===== src/rtl/sram_arbiter.sv =====
// sram_arbiter: shares one SRAM_Controller between the fetch path (port 0)
// and the data cache (port 1), one whole transaction per grant.
module sram_arbiter #(
  parameter bit RR_EN   = 1'b1,
  parameter int ADDR_W  = 32,
  parameter int DATA_W  = 32,
  parameter int RDATA_W = 64
) (
  input  logic               clk,
  input  logic               rst,
  input  logic               p0_rd_en,
  input  logic               p0_wr_en,
  input  logic [ADDR_W-1:0]  p0_address,
  input  logic [DATA_W-1:0]  p0_wdata,
  output logic [RDATA_W-1:0] p0_rdata,
  output logic               p0_ready,
  input  logic               p1_rd_en,
  input  logic               p1_wr_en,
  input  logic [ADDR_W-1:0]  p1_address,
  input  logic [DATA_W-1:0]  p1_wdata,
  output logic [RDATA_W-1:0] p1_rdata,
  output logic               p1_ready,
  output logic               sram_rd_en,
  output logic               sram_wr_en,
  output logic [ADDR_W-1:0]  sram_address,
  output logic [DATA_W-1:0]  sram_wdata,
  input  logic [RDATA_W-1:0] sram_rdata,
  input  logic               sram_ready,
  output logic               busy,
  output logic               owner
);

  localparam logic [1:0] IDLE    = 2'd0;
  localparam logic [1:0] BUSY    = 2'd1;
  localparam logic [1:0] RELEASE = 2'd2;

  logic [1:0]        state;
  logic              last;
  logic              req0;
  logic              req1;
  logic              gnt;
  logic              gnt_wr;
  logic              gnt_rd;
  logic [ADDR_W-1:0] gnt_addr;
  logic [DATA_W-1:0] gnt_wdata;

  assign req0 = p0_rd_en | p0_wr_en;
  assign req1 = p1_rd_en | p1_wr_en;

  always_comb begin
    gnt = 1'b0;
    unique case (1'b1)
      req0 & req1:  gnt = RR_EN ? ~last : 1'b1;
      req1 & ~req0: gnt = 1'b1;
      default:      gnt = 1'b0;
    endcase
  end

  // write beats read when a port raises both enables
  assign gnt_wr    = gnt ? p1_wr_en : p0_wr_en;
  assign gnt_rd    = ~gnt_wr & (gnt ? p1_rd_en : p0_rd_en);
  assign gnt_addr  = gnt ? p1_address : p0_address;
  assign gnt_wdata = gnt ? p1_wdata : p0_wdata;

  always_ff @(posedge clk) begin
    if (!rst) begin
      state        <= IDLE;
      sram_rd_en   <= 1'b0;
      sram_wr_en   <= 1'b0;
      sram_address <= '0;
      sram_wdata   <= '0;
      owner        <= 1'b0;
      last         <= 1'b0;
    end else begin
      unique case (state)
        IDLE: begin
          if (req0 | req1) begin
            state        <= BUSY;
            owner        <= gnt;
            last         <= gnt;
            sram_address <= gnt_addr;
            sram_wdata   <= gnt_wdata;
            sram_wr_en   <= gnt_wr;
            sram_rd_en   <= gnt_rd;
          end
        end
        BUSY: begin
          if (sram_ready) begin
            state      <= RELEASE;
            sram_rd_en <= 1'b0;
            sram_wr_en <= 1'b0;
          end
        end
        RELEASE: state <= IDLE;
        default: state <= IDLE;
      endcase
    end
  end

  assign busy     = (state == BUSY);
  assign p0_ready = busy & ~owner & sram_ready;
  assign p1_ready = busy & owner & sram_ready;
  assign p0_rdata = owner ? '0 : sram_rdata;
  assign p1_rdata = owner ? sram_rdata : '0;

endmodule

===== config.mk =====
export PLATFORM = asap7
export DESIGN_NAME = sram_arbiter
export DESIGN_NICKNAME = d
export VERILOG_FILES = /design/src/rtl/sram_arbiter.sv
export SDC_FILE = /design/constraint.sdc
export NUM_CORES = 1
export LEC_CHECK = 0
export ABC_AREA = 1
export BUFFER_PORTS_ARGS = -buffer_cell BUFx3_ASAP7_75t_R
export CELL_PAD_IN_SITES_DETAIL_PLACEMENT = 1
export CELL_PAD_IN_SITES_GLOBAL_PLACEMENT = 1
export CORE_ASPECT_RATIO = 0.5
export CORE_UTILIZATION = 28
export CORNER = BC
export DETAILED_ROUTE_END_ITERATION = 12
export GPL_TIMING_DRIVEN = 0
export PLACE_DENSITY_LB_ADDON = 0.1
export SETUP_SLACK_MARGIN = 20.0
export SLEW_MARGIN = 20
export SYNTH_ARGS = -nofsm -noshare
export SYNTH_HDL_FRONTEND = slang
export SYNTH_SLANG_ARGS = --single-unit

===== constraint.sdc =====
# times in ps, capacitances in fF
create_clock -name clk -period 155 [get_ports clk]
set_input_delay 15.5 -clock clk [delete_from_list [all_inputs] [get_ports clk]]
set_output_delay 15.5 -clock clk [all_outputs]
set_load 2 [all_outputs]

===== asap7_excerpts/config.mk =====
# Some lines of asap7/config.mk
# The design's config.mk overrides what is set with ?=.
export DONT_USE_CELLS          = *x1p*_ASAP7* *xp*_ASAP7*
export DONT_USE_CELLS          += SDF* ICG*
export IO_PLACER_H             ?= M4
export IO_PLACER_V             ?= M5
export PLACE_DENSITY ?= 0.60
export MIN_ROUTING_LAYER       ?= M2
export MIN_CLK_ROUTING_LAYER   ?= M4
export MAX_ROUTING_LAYER       ?= M7

===== asap7_excerpts/tech.lef =====
# Some lines of asap7/lef/asap7_tech_1x_201209.lef
LAYER M1
  TYPE ROUTING ;
  DIRECTION VERTICAL ;
  PITCH 0.036 ;
  WIDTH 0.018 ;
END M1
LAYER M2
  TYPE ROUTING ;
  DIRECTION HORIZONTAL ;
  WIDTH 0.018 ;
  PITCH 0.045 0.036 ;
END M2
LAYER M3
  TYPE ROUTING ;
  DIRECTION VERTICAL ;
  PITCH 0.036 ;
  WIDTH 0.018 ;
END M3
LAYER M4
  TYPE ROUTING ;
  DIRECTION HORIZONTAL ;
  PITCH 0.048 ;
  WIDTH 0.024 ;
END M4
LAYER M5
  TYPE ROUTING ;
  DIRECTION VERTICAL ;
  PITCH 0.048 ;
  WIDTH 0.024 ;
END M5
LAYER M6
  TYPE ROUTING ;
  DIRECTION HORIZONTAL ;
  PITCH 0.064 ;
  WIDTH 0.032 ;
END M6
LAYER M7
  TYPE ROUTING ;
  DIRECTION VERTICAL ;
  PITCH 0.064 ;
  WIDTH 0.032 ;
  TYPE ROUTING ;
  DIRECTION VERTICAL ;
END M7
# Some lines of asap7/lef/asap7sc7p5t_28_R_1x_220121a.lef
SITE asap7sc7p5t
  CLASS CORE ;
  SIZE 0.054 BY 0.270 ;
END asap7sc7p5t

===== asap7_excerpts/setRC.tcl =====
# Some lines of asap7/setRC.tcl
# kohm/um and fF/um, for estimates until the routed wires are extracted.
set_layer_rc -layer M2 -resistance 4.62311E-02 -capacitance 1.84542E-01
set_layer_rc -layer M3 -resistance 3.63251E-02 -capacitance 1.53955E-01
set_layer_rc -layer M4 -resistance 2.03083E-02 -capacitance 1.89434E-01
set_layer_rc -layer M5 -resistance 1.93005E-02 -capacitance 1.71593E-01
set_layer_rc -layer M6 -resistance 1.18619E-02 -capacitance 1.76146E-01
set_layer_rc -layer M7 -resistance 1.25311E-02 -capacitance 1.47030E-01
set_wire_rc -signal -resistance 3.23151E-02 -capacitance 1.73323E-01
set_wire_rc -clock -resistance 5.13971E-02 -capacitance 1.44549E-01

===== asap7_excerpts/cells.lib =====
/* Parts of the Liberty data used for synthesis and timing (excerpt, values as in the source).
   Cells: for some kinds of gate, the type with the most total area after synthesis (run 1). It also
   covers part of the worst setup path after layout (run 1). Delay tables are given for some arcs of
   that path, cut to the rows and columns near its slews and loads. Further tables are examples,
   with their first few index points only. Units and nominal conditions, the same in each file, are
   given once. Everything else is left out. */
/* asap7/lib/NLDM/asap7sc7p5t_AO_RVT_FF_nldm_211120.lib.gz */
library (asap7sc7p5t_AO_RVT_FF_nldm_211120) {
  delay_model : table_lookup;
  capacitive_load_unit (1,ff);
  leakage_power_unit : "1pW";
  time_unit : "1ps";
  voltage_unit : "1V";
  nom_temperature : 0;
  nom_voltage : 0.77;
  operating_conditions (PVT_0P77V_0C) {
    process : 1;
    temperature : 0;
    voltage : 0.77;
  }
  power_lut_template (power_template_7x7_x1) {
    variable_1 : input_transition_time;
    variable_2 : total_output_net_capacitance;
  }
  cell (AOI21x1_ASAP7_75t_R) {
    area : 0.11664;
    leakage_power () {
      value : 80.7926;
    }
    pin (Y) {
      direction : output;
      function : "(!A1 * !B) + (!A2 * !B)";
      max_capacitance : 23.04;
      internal_power () {
        related_pin : "B";
        when : "(!A1 * !A2)";
        rise_power (power_template_7x7_x1) {
          index_1 ("5, 10");
          index_2 ("0.36, 0.72");
          values ( \
            "0.3248, 0.329582", \
            "0.319334, 0.321987" \
          );
        }
      }
    }
    pin (A1) {
      direction : input;
      capacitance : 1.23979;
    }
    pin (A2) {
      direction : input;
      capacitance : 1.08977;
    }
    pin (B) {
      direction : input;
      capacitance : 1.24162;
    }
  }
}
/* asap7/lib/NLDM/asap7sc7p5t_INVBUF_RVT_FF_nldm_220122.lib.gz */
library (asap7sc7p5t_INVBUF_RVT_FF_nldm_211120) {
  lu_table_template (delay_template_7x7_x1) {
    variable_1 : input_net_transition;
    variable_2 : total_output_net_capacitance;
  }
  cell (BUFx3_ASAP7_75t_R) {
    area : 0.08748;
    pin (Y) {
      direction : output;
      function : "A";
      max_capacitance : 92.16;
      timing () {
        related_pin : "A";
        timing_sense : positive_unate;
        timing_type : combinational;
        cell_rise (delay_template_7x7_x1) {
          index_1 ("5, 10, 20");
          index_2 ("1.44, 2.88");
          values ( \
            "11.5991, 13.2707", \
            "13.1278, 14.7776", \
            "15.8255, 17.495" \
          );
        }
      }
    }
    pin (A) {
      direction : input;
      capacitance : 0.693513;
    }
  }
  cell (INVx3_ASAP7_75t_R) {
    area : 0.0729;
    pin (Y) {
      direction : output;
      function : "!A";
      max_capacitance : 92.16;
      timing () {
        related_pin : "A";
        timing_sense : negative_unate;
        timing_type : combinational;
        cell_rise (delay_template_7x7_x1) {
          index_1 ("20, 40");
          index_2 ("2.88, 5.76");
          values ( \
            "9.47072, 13.0249", \
            "12.661, 17.4437" \
          );
        }
      }
    }
    pin (A) {
      direction : input;
      capacitance : 1.95945;
    }
  }
}
/* asap7/lib/NLDM/asap7sc7p5t_OA_RVT_FF_nldm_211120.lib.gz */
library (asap7sc7p5t_OA_RVT_FF_nldm_211120) {
  cell (OAI21x1_ASAP7_75t_R) {
    area : 0.11664;
    leakage_power () {
      value : 91.5746;
    }
    pin (Y) {
      direction : output;
      function : "(!A1 * !A2) + (!B)";
      max_capacitance : 46.08;
    }
    pin (A1) {
      direction : input;
      capacitance : 1.23921;
    }
    pin (A2) {
      direction : input;
      capacitance : 1.07892;
    }
    pin (B) {
      direction : input;
      capacitance : 1.37889;
    }
  }
}
/* asap7/lib/NLDM/asap7sc7p5t_SIMPLE_RVT_FF_nldm_211120.lib.gz */
library (asap7sc7p5t_SIMPLE_RVT_FF_nldm_250407) {
  lu_table_template (delay_template_7x7) {
    variable_1 : input_net_transition;
    variable_2 : total_output_net_capacitance;
  }
  cell (AND2x2_ASAP7_75t_R) {
    area : 0.08748;
    cell_leakage_power : 91.3895;
    leakage_power () {
      value : 91.3895;
    }
    pin (Y) {
      direction : output;
      function : "(A * B)";
      max_capacitance : 92.16;
      timing () {
        related_pin : "A";
        timing_sense : positive_unate;
        timing_type : combinational;
        cell_rise (delay_template_7x7) {
          index_1 ("10, 20, 40");
          index_2 ("1.44, 2.88, 5.76");
          values ( \
            "15.6383, 18.1461, 22.4705", \
            "17.3846, 19.9057, 24.2429", \
            "19.8962, 22.4671, 26.8813" \
          );
        }
      }
    }
    pin (A) {
      direction : input;
      capacitance : 0.565527;
    }
    pin (B) {
      direction : input;
      capacitance : 0.577011;
    }
  }
}
/* asap7/lib/NLDM/asap7sc7p5t_SEQ_RVT_FF_nldm_220123.lib */
library (asap7sc7p5t_SEQ_RVT_FF_nldm_220123) {
  lu_table_template (delay_template_7x7) {
    variable_1 : input_net_transition;
    variable_2 : total_output_net_capacitance;
  }
  power_lut_template (passive_power_template_7x1) {
    variable_1 : input_transition_time;
  }
  cell (DFFHQNx1_ASAP7_75t_R) {
    area : 0.2916;
    leakage_power () {
      value : 150.698;
    }
    pin (QN) {
      direction : output;
      function : "IQN";
      max_capacitance : 46.08;
    }
    pin (CLK) {
      direction : input;
      capacitance : 0.52201;
      internal_power () {
        when : "(!D * !QN)";
        fall_power (passive_power_template_7x1) {
          index_1 ("5, 10");
          values ( \
            "0.729938, 0.724046" \
          );
        }
      }
    }
    pin (D) {
      direction : input;
      capacitance : 0.62135;
    }
    ff (IQN,IQNN) {
      clocked_on : "CLK";
      next_state : "!D";
    }
  }
  cell (DFFHQNx2_ASAP7_75t_R) {
    area : 0.30618;
    pin (QN) {
      direction : output;
      function : "IQN";
      max_capacitance : 92.16;
      timing () {
        related_pin : "CLK";
        timing_sense : non_unate;
        timing_type : rising_edge;
        cell_fall (delay_template_7x7) {
          index_1 ("10, 20");
          index_2 ("1.44, 2.88, 5.76, 11.52");
          values ( \
            "41.4538, 45.5373, 52.0612, 61.8517", \
            "44.188, 48.2708, 54.794, 64.5851" \
          );
        }
      }
    }
    pin (CLK) {
      direction : input;
      capacitance : 0.521959;
    }
    pin (D) {
      direction : input;
      capacitance : 0.621553;
    }
    ff (IQN,IQNN) {
      clocked_on : "CLK";
      next_state : "!D";
    }
  }
}

# Cells and area after synthesis (run 1), for the excerpt's cell types
[synth_cell_usage] lib_cell="DFFHQNx1" n=69 area_um2=20.120
[synth_cell_usage] lib_cell="AOI21x1" n=131 area_um2=15.280
[synth_cell_usage] lib_cell="OAI21x1" n=131 area_um2=15.280
[synth_cell_usage] lib_cell="AND2x2" n=133 area_um2=11.635
[synth_cell_usage] lib_cell="BUFx3" n=12 area_um2=1.050
[synth_cell_usage] lib_cell="other types (9)" n=134 area_um2=8.092
[synth_cell_usage] lib_cell="total" n=610 area_um2=71.457

# Slew, load and delay along the final worst setup path (run 1)
# With extracted wires. A load is pins plus wire; the timer also models wire resistance, so a delay can differ from the table's value at that load.
[layout_launch] kind="register to output" launch_clk_at_ps=40.6
[layout_arcs] lib_cell="DFFHQNx2" arc="CLK to QN" edges="rise to fall" input_wire_delay_ps=0.0 in_slew_ps=12.6 load_cap_fF=5.23 arc_delay_ps=51.2 t_out_ps=91.8
[layout_arcs] lib_cell="INVx3" arc="A to Y" edges="fall to rise" input_wire_delay_ps=0.8 in_slew_ps=28.6 load_cap_fF=4.35 arc_delay_ps=12.7 t_out_ps=105.3
[layout_arcs] lib_cell="BUFx6f" arc="A to Y" edges="rise to rise" input_wire_delay_ps=0.3 in_slew_ps=16.4 load_cap_fF=6.27 arc_delay_ps=16.0 t_out_ps=121.6
[layout_arcs] lib_cell="BUFx6f" arc="A to Y" edges="rise to rise" input_wire_delay_ps=0.9 in_slew_ps=10.6 load_cap_fF=7.09 arc_delay_ps=14.8 t_out_ps=137.3
[layout_arcs] lib_cell="AND2x2" arc="A to Y" edges="rise to rise" input_wire_delay_ps=1.3 in_slew_ps=11.7 load_cap_fF=0.92 arc_delay_ps=15.0 t_out_ps=153.7
[layout_arcs] lib_cell="BUFx3" arc="A to Y" edges="rise to rise" input_wire_delay_ps=0.1 in_slew_ps=6.8 load_cap_fF=2.79 arc_delay_ps=13.5 t_out_ps=167.2
[layout_path_end] arrival_ps=167.9 t_required_ps=139.5 path_slack_ps=-28.4

==> flow_summary.json, run 1 <==
{
  "period_share": 1.18,
  "status": "finished with violations",
  "ant_nets": 0,
  "final.min_clock_period_ps": 183,
  "grt_max_degree": 13,
  "setup_slack_ps": -28.4,
  "worstMarginPinSlew_ps": 56.6,
  "syn_inst": 610,
  "drc": 0,
  "final_cell_mix": "BUFx3, BUFx2, OAI21x1, AOI21x1, AND2x2",
  "drive_gt1_frac": 0.683,
  "std_cell_rows": 41,
  "yosys_warnings": 1,
  "setup-tns-final_ps": -4107,
  "yosysSeqAreaShare": 0.282,
  "ys_seq_elements": 69,
  "clk_latency_ps": 41,
  "wl_per_cell_um": 2.41,
  "route.vias.total": 8599,
  "maxSlewViolCount": 0,
  "routed_wl_mm": 3.34,
  "grt_pass1_vias": 8561,
  "dpl.cell_count": 1087,
  "dieArea_um2": 327,
  "fin_skew_ps": 1.96,
  "synth_fa_ha_area_frac": 0,
  "max_freq_mhz": 5450,
  "cts_buffer_depth": 2,
  "drt_iter0_markers": 105,
  "yosys.area_share.xor_xnor": 0,
  "syn_avg_cell_area_um2": 0.117,
  "start_kind": "flip-flop",
  "htreeDepth": 3,
  "synth_cell_types": 14,
  "syn2layout_area_growth_pct": 93.3,
  "numCtsBuffers": 9,
  "cp.arrival_ps": 168,
  "finalSetupViolCount": 197,
  "cts_tree": "built",
  "fin_cells": 1387,
  "antenna_cells": 0,
  "drv_cap": 0,
  "power_density_nw_per_um2": 24100,
  "cts_sinks": 69,
  "leakagePower_nw": 92.6,
  "routabilityCongestion": 0.606,
  "power_mw": 3.33,
  "fin_util": 0.554,
  "io_pins": 397,
  "place_ws_ps": -13.9,
  "hold_viol": 0,
  "final_common_cell": "BUFx3",
  "die_w_um": 24.6,
  "violations": "setup timing",
  "whs_ps": 1.25,
  "numPortBuffers": 395,
  "design_area_um2": 138,
  "grt_pass1_wl_mm": 4.77,
  "synth_comb_area_leader": "compound AO/OA/AOI/OAI gates",
  "dpl.hpwl_mm": 2.42,
  "syn_area_um2": 71.5,
  "synth_fp_nets": 809,
  "path_clk_slew_ps": 13,
  "ir_drop_v": 0.00886,
  "synth-compound-area-share": 0.429,
  "core_area_um2": 249,
  "nNetsFinal": 1499,
  "cp_max_fo": 10,
  "via_per_inst": 6.20,
  "path_class": "flip-flop to output pin",
  "overflow": 0,
  "cp-end-kind": "output pin",
  "rsz0062_at_grt": "true",
  "cp.required_ps": 140,
  "initial_core_util": 0.287,
  "first_pass_iters": 4,
  "worst_hold_path_type": "input port to flip-flop",
  "cts_root_buffer": "BUFx8",
  "gr-usage-all-layers": 0.117,
  "chipHeight_um": 13.3,
  "placedInstanceArea_um2": 110,
  "synth-simple-area-share": 0.180,
  "relSlewSlack": 0.823
}
## worst max-delay path, stage by stage (launching register included)
cell,delay [ps]
DFFHQNx2,51
INVx3,13
BUFx6f,16
BUFx6f,15
AND2x2,15
BUFx3,13
## logic make-up (layout without fill, tap and decap cells)
group,Yosys count,count (layout)
AO/OA/AOI/OAI,263,263
AND/OR/NAND/NOR,147,147
buffers and inverters,131,826
flip-flops,69,69
## registers in the layout, indices dropped and copies added, names as in the netlist
name and cells:
sram_address 32, sram_wdata 32, state 2, last 1, sram_rd_en 1, sram_wr_en 1
## synthesized netlist by cell type
master | count | share of area
AND2x2 | 133 | 0.16
AND3x1 | 1 | 0.0012
AO21x1 | 1 | 0.0012
AOI21x1 | 131 | 0.21
BUFx2 | 40 | 0.041
BUFx3 | 12 | 0.015
BUFx4f | 4 | 0.0065
BUFx6f | 1 | 0.0020
DFFHQNx1 | 69 | 0.28
INVx1 | 73 | 0.045
INVx2 | 1 | 0.00082
NAND2x1 | 6 | 0.0073
NOR2x1 | 7 | 0.0086
OAI21x1 | 131 | 0.21
## power breakdown
part	switching, mW	internal [mW]
clock	0.284	0.502
combinational	0.809	0.912
sequential	0.0276	0.798
total	1.12	2.21
## final timing paths
kind	start	endpoint	slack, ps	cells past startpoint
max reg2reg	last	sram_address[0]	-24	9
min reg2reg	sram_wdata[21]	sram_wdata[21]	47	3
max	last	p1_rdata[47]	-28	5
min	p1_address[21]	sram_address[21]	1	4
## cell type report
cell class              instances  area, um2
fillers                      1979        111
plain buffers                  57       8.03
clock buffers                  13       2.80
repair buffers                679       57.3
well taps                      82       2.39
flip-flops and latches         69       20.1
multi-input cells             410       44.0
inverters                      74       3.28
clock inverters                 3      0.219
## per-layer routing
metal / routed length, um / GRT usage / up-vias
M7: 0 / 0 / -
M6: 0 / 0 / 0
M5: 344 / 0.0696 / 2
M4: 317 / 0.0558 / 290
M3: 1590 / 0.241 / 582
M2: 1090 / 0.213 / 4379
M1: - / - / 3346
## repair_timing
action                                  in CTS  in global routing
resized for setup                           56                 49
endpoints found under the hold margin       66                 17
hold buffers                               223                 24
endpoints found under the setup margin     199                200
cloned                                       1                 10
setup buffers                                8                 18
pin swaps                                    2                  1
Note: power is estimated with default switching activity, not from simulation.
==> run 2: changes to the inputs <==
==> constraint.sdc (replaced) <==
# times in ps, capacitances in fF
create_clock -name clk -period 155 [get_ports clk]
set_input_delay 31 -clock clk [delete_from_list [all_inputs] [get_ports clk]]
set_output_delay 31 -clock clk [all_outputs]
set_load 2 [all_outputs]
==> flow_summary.json, run 2 (synthesis gave the netlist of run 1 again) <==
{
  "status": "finished with violations",
  "violations": "setup timing",
  "seqPwrFrac": 0.238,
  "dieArea_um2": 327,
  "gr-usage-all-layers": 0.115,
  "cts_root_buffer": "BUFx8",
  "cts_tree": "built",
  "ant_nets": 0,
  "syn2layout_area_growth_pct": 101,
  "chipHeight_um": 13.3,
  "core_area_um2": 249,
  "fin_util": 0.578,
  "path_class": "flip-flop to output pin",
  "final.min_clock_period_ps": 201,
  "setup_slack_ps": -45.8,
  "place_ws_ps": -25.5,
  "critPathLaunch": "last",
  "start_kind": "flip-flop",
  "max_freq_mhz": 4980,
  "final_cell_mix": "BUFx3, OAI21x1, AOI21x1",
  "reg2reg_from": "state[1]",
  "fillers": 1874,
  "nNetsFinal": 1412,
  "cts_sinks": 69,
  "cp-end-kind": "output pin",
  "via_per_inst": 6.28,
  "hold_viol": 0,
  "period_share": 1.30,
  "drt-m2-wl_mm": 1.11,
  "antenna_cells": 0,
  "maxSlewViolCount": 0,
  "wl_m4_um": 344,
  "drc": 0,
  "fin_skew_ps": 2.14,
  "rsz0062_at_grt": "true",
  "dpl.cell_count": 1087,
  "slowest_delay_ps": 51,
  "overflow": 0,
  "die_w_um": 24.6,
  "worstMarginPinSlew_ps": 57.0,
  "m3_wirelength_mm": 1.52,
  "final_common_cell": "BUFx3",
  "drive_gt1_frac": 0.680,
  "dpl.hpwl_mm": 2.40,
  "p_comb_frac": 0.588,
  "leakagePower_nw": 106,
  "cp_slowest_cell": "DFFHQNx2",
  "grt_pass1_vias": 8130,
  "htreeDepth": 3,
  "wl_per_cell_um": 2.50,
  "setup-tns-final_ps": -6303,
  "routed_wl_mm": 3.25,
  "cp.required_ps": 124,
  "first_pass_iters": 4,
  "numPortBuffers": 395,
  "drt_iter0_markers": 53,
  "worstPathCellList": "INVx3 -> BUFx12f -> BUFx6f -> AND2x4 -> BUFx3",
  "cp.arrival_ps": 170,
  "route.vias.total": 8158,
  "fin_cells": 1299,
  "drv_cap": 0,
  "initial_core_util": 0.287,
  "hp-start": "p0_wdata[7]",
  "routabilityCongestion": 0.587,
  "grt_max_degree": 12,
  "cp_max_fo": 8,
  "switching_share": 0.335,
  "clk_latency_ps": 40,
  "grt_pass1_wl_mm": 4.66,
  "io_pins": 397,
  "ir_drop_v": 0.00869,
  "internal_power_mw": 2.32,
  "cts_buffer_depth": 2,
  "power_density_nw_per_um2": 24200,
  "relSlewSlack": 0.822,
  "finalSetupViolCount": 200,
  "power_mw": 3.48,
  "worst_hold_path_type": "input port to flip-flop",
  "reg_top3": "sram_address x32, sram_wdata x32, state x2",
  "path_clk_slew_ps": 12,
  "p_switching_mw": 1.17,
  "clkPwrFrac": 0.174,
  "std_cell_rows": 41,
  "numCtsBuffers": 9
}
-- run 2: power groups by stage --
stage	clock [mW]	sequential (mW)	combinational, mW
2_1_floorplan	0	0.844	0.887
3_3_place_gp	0	0.846	1.46
3_5_place_dp	0	0.846	1.46
4_1_cts	0.613	0.830	1.82
5_1_grt	0.634	0.834	2.12
6_report	0.605	0.831	2.05
-- run 2: critical path: cells and delay by family, from the launching register on --
family | cells | cell delay (ps)
buffers and inverters | 4 | 61
flip-flops | 1 | 51
AND/OR/NAND/NOR | 1 | 14
-- run 2: path summary, 6_finish.rpt --
| kind | endpoint | slack [ps] | cells after the start |
|---|---|---|---|
| setup / recovery | p1_rdata[30] | -46 | 5 |
| hold / removal | sram_wdata[7] | 2 | 3 |
| setup reg to reg | sram_address[21] | -18 | 9 |
| hold reg to reg | sram_address[24] | 48 | 3 |
-- run 2: cell type report --
class / instances / area (um2) / area share
buffer: 57 / 10.2 / 0.0706
clock buffer: 14 / 2.14 / 0.0149
clock inverter: 1 / 0.0729 / 0.000506
inverter: 74 / 3.65 / 0.0253
multi-input combinational: 410 / 47.1 / 0.327
sequential: 69 / 20.1 / 0.140
tap: 82 / 2.39 / 0.0166
timing repair buffer: 592 / 58.3 / 0.405
-- run 2: what timing repair did --
| action | 4_1_cts | 5_1_grt |
|---|---|---|
| gates resized for setup | 211 | 106 |
| pin swaps | 13 | 26 |
| hold endpoints to repair | 61 | 1 |
| gates cloned | 11 | 6 |
| setup buffers | 68 | 50 |
| setup endpoints to repair | 261 | 262 |
| hold buffers | 61 | 1 |
-- run 2: per-stage QoR --
stage	hold WS, ps	area [um2]
floorplan	31.2	75.2
global placement	43.1	112
detailed placement	43.2	112
CTS	0.00393	134
global route	0.140	144
finish	1.90	144
-- run 2: layer usage --
metal | track usage | vias up
M4 | 0.0644 | 269
M2 | 0.214 | 4181
M6 | 0 | 0
M1 | - | 3171
M5 | 0.0559 | 4
M7 | 0 | -
M3 | 0.231 | 533
==> run 3: changes to the inputs <==
--- a/config.mk
+++ b/config.mk
@@ -15,6 +15,7 @@
 export DETAILED_ROUTE_END_ITERATION = 12
 export GPL_TIMING_DRIVEN = 0
 export PLACE_DENSITY_LB_ADDON = 0.1
+export RECOVER_POWER = 50
 export SETUP_SLACK_MARGIN = 20.0
 export SLEW_MARGIN = 20
 export SYNTH_ARGS = -nofsm -noshare
==> flow_summary.json, run 3 (synthesis gave the netlist of run 1 again) <==
{
  "drive_gt1_frac": 0.680,
  "grt_pass1_vias": 8130,
  "cts_root_buffer": "BUFx8",
  "violations": "setup timing",
  "die_w_um": 24.6,
  "initial_core_util": 0.287,
  "ir_drop_v": 0.00868,
  "grt_use_m4": 0.0644,
  "cts_tree": "built",
  "finalSetupViolCount": 200,
  "fin_util": 0.576,
  "setup_slack_ps": -45.8,
  "drt_iter0_markers": 57,
  "cp_slowest_cell": "DFFHQNx2",
  "cp_max_fo": 8,
  "fin_skew_ps": 2.16,
  "worst_hold_path_type": "input port to flip-flop",
  "via_per_inst": 6.27,
  "final.min_clock_period_ps": 201,
  "io_pins": 397,
  "core_area_um2": 249,
  "leakagePower_nw": 105,
  "placedInstanceArea_um2": 112,
  "numPortBuffers": 395,
  "chipHeight_um": 13.3,
  "drc": 0,
  "path_clk_slew_ps": 12,
  "worstPathCellList": "INVx3 -> BUFx12f -> BUFx6f -> AND2x4 -> BUFx3",
  "dieArea_um2": 327,
  "path_class": "flip-flop to output pin",
  "rsz0062_at_grt": "true",
  "ant_nets": 0,
  "cts_sinks": 69,
  "grt_use_m3": 0.231,
  "relSlewSlack": 0.822,
  "fin_cells": 1299,
  "reg_top3": "sram_address x32, sram_wdata x32, state x2",
  "period_share": 1.30,
  "final_cell_mix": "BUFx3, OAI21x1, AOI21x1",
  "cts_buffer_depth": 2,
  "antenna_cells": 0,
  "routabilityCongestion": 0.587,
  "first_pass_iters": 4,
  "routed_wl_mm": 3.25,
  "syn2layout_area_growth_pct": 101,
  "maxSlewViolCount": 0,
  "start_kind": "flip-flop",
  "drv_cap": 0,
  "grt.busiest_layer": "M3",
  "cp.arrival_ps": 170,
  "hold_viol": 0,
  "worstMarginPinSlew_ps": 57.0,
  "max_freq_mhz": 4980,
  "cp.required_ps": 124,
  "numCtsBuffers": 9,
  "crit_buf_inv": 4,
  "crit_family": "buffers and inverters",
  "cp-end-kind": "output pin",
  "status": "finished with violations",
  "whs_ps": 1.80,
  "dpl.cell_count": 1087,
  "grt_pass1_wl_mm": 4.66,
  "clk_latency_ps": 40,
  "design_area_um2": 143,
  "fillers": 1883,
  "wl_per_cell_um": 2.50,
  "overflow": 0,
  "final_common_cell": "BUFx3",
  "htreeDepth": 3,
  "gr-usage-all-layers": 0.115,
  "grt_max_degree": 12,
  "route.vias.total": 8147,
  "grtUsagem2": 0.214,
  "std_cell_rows": 41,
  "nNetsFinal": 1412,
  "power_density_nw_per_um2": 24200,
  "dpl.hpwl_mm": 2.40,
  "slowest_delay_ps": 51
}
## run 3: cell types whose count changed in the layout (fill, tap and decap cells not counted)
cell    before  now
AND3x1       0    1
BUFx3      424  392
AND3x2       1    0
BUFx2       78  110
## run 3: layout make-up
type | instances | area [um2] | area share
Clock inverter | 1 | 0.0729 | 0.000508
Inverter | 74 | 3.65 | 0.0254
Tap cell | 82 | 2.39 | 0.0167
Multi-Input combinational cell | 410 | 47.1 | 0.328
Buffer | 57 | 10.2 | 0.0708
Sequential cell | 69 | 20.1 | 0.140
Timing Repair Buffer | 592 | 57.9 | 0.403
Clock buffer | 14 | 2.14 | 0.0149
## run 3: routing by layer
layer | vias to the layer above | wire length [um] | share of wire
M4 | 269 | 345 | 0.11
M3 | 534 | 1520 | 0.47
M5 | 4 | 271 | 0.083
M2 | 4169 | 1110 | 0.34
M1 | 3171 | - | -
M7 | - | 0 | 0
M6 | 0 | 0 | 0
## run 3: path summary, 6_finish.rpt
check	cells past startpoint	from	end	slack, ps
max	5	last	p1_rdata[30]	-46
min	3	p0_wdata[7]	sram_wdata[7]	2
min reg2reg	3	sram_address[24]	sram_address[24]	48
max reg2reg	9	state[1]	sram_address[20]	-18
## run 3: stage by stage
stage          total power, mW  TNS [ps]  worst slack (ps)
2_1_floorplan             1.73         0              5.05
3_3_place_gp              2.30     -2145             -23.9
3_5_place_dp              2.31     -2310             -25.5
4_1_cts                   3.26     -6167             -45.2
5_1_grt                   3.58     -7509             -50.9
6_report                  3.47     -6296             -45.8
## run 3: repair_timing
| item | in CTS | in global routing |
|---|---|---|
| pin swaps | 13 | 26 |
| hold endpoints to repair | 61 | 1 |
| gates cloned | 11 | 6 |
| hold buffers | 61 | 1 |
| setup buffers | 68 | 50 |
| setup endpoints to repair | 261 | 262 |
| gates resized for setup | 211 | 106 |
## run 3: worst min-delay path: stages
cell     delay (ps)
BUFx3            10
OAI21x1           5
AOI21x1           6
## run 3: power by group
group / internal, mW / total [mW] / switching (mW)
Clock: 0.348 / 0.605 / 0.256
Sequential: 0.799 / 0.831 / 0.0323
Combinational: 1.16 / 2.03 / 0.875
Total: 2.30 / 3.47 / 1.16
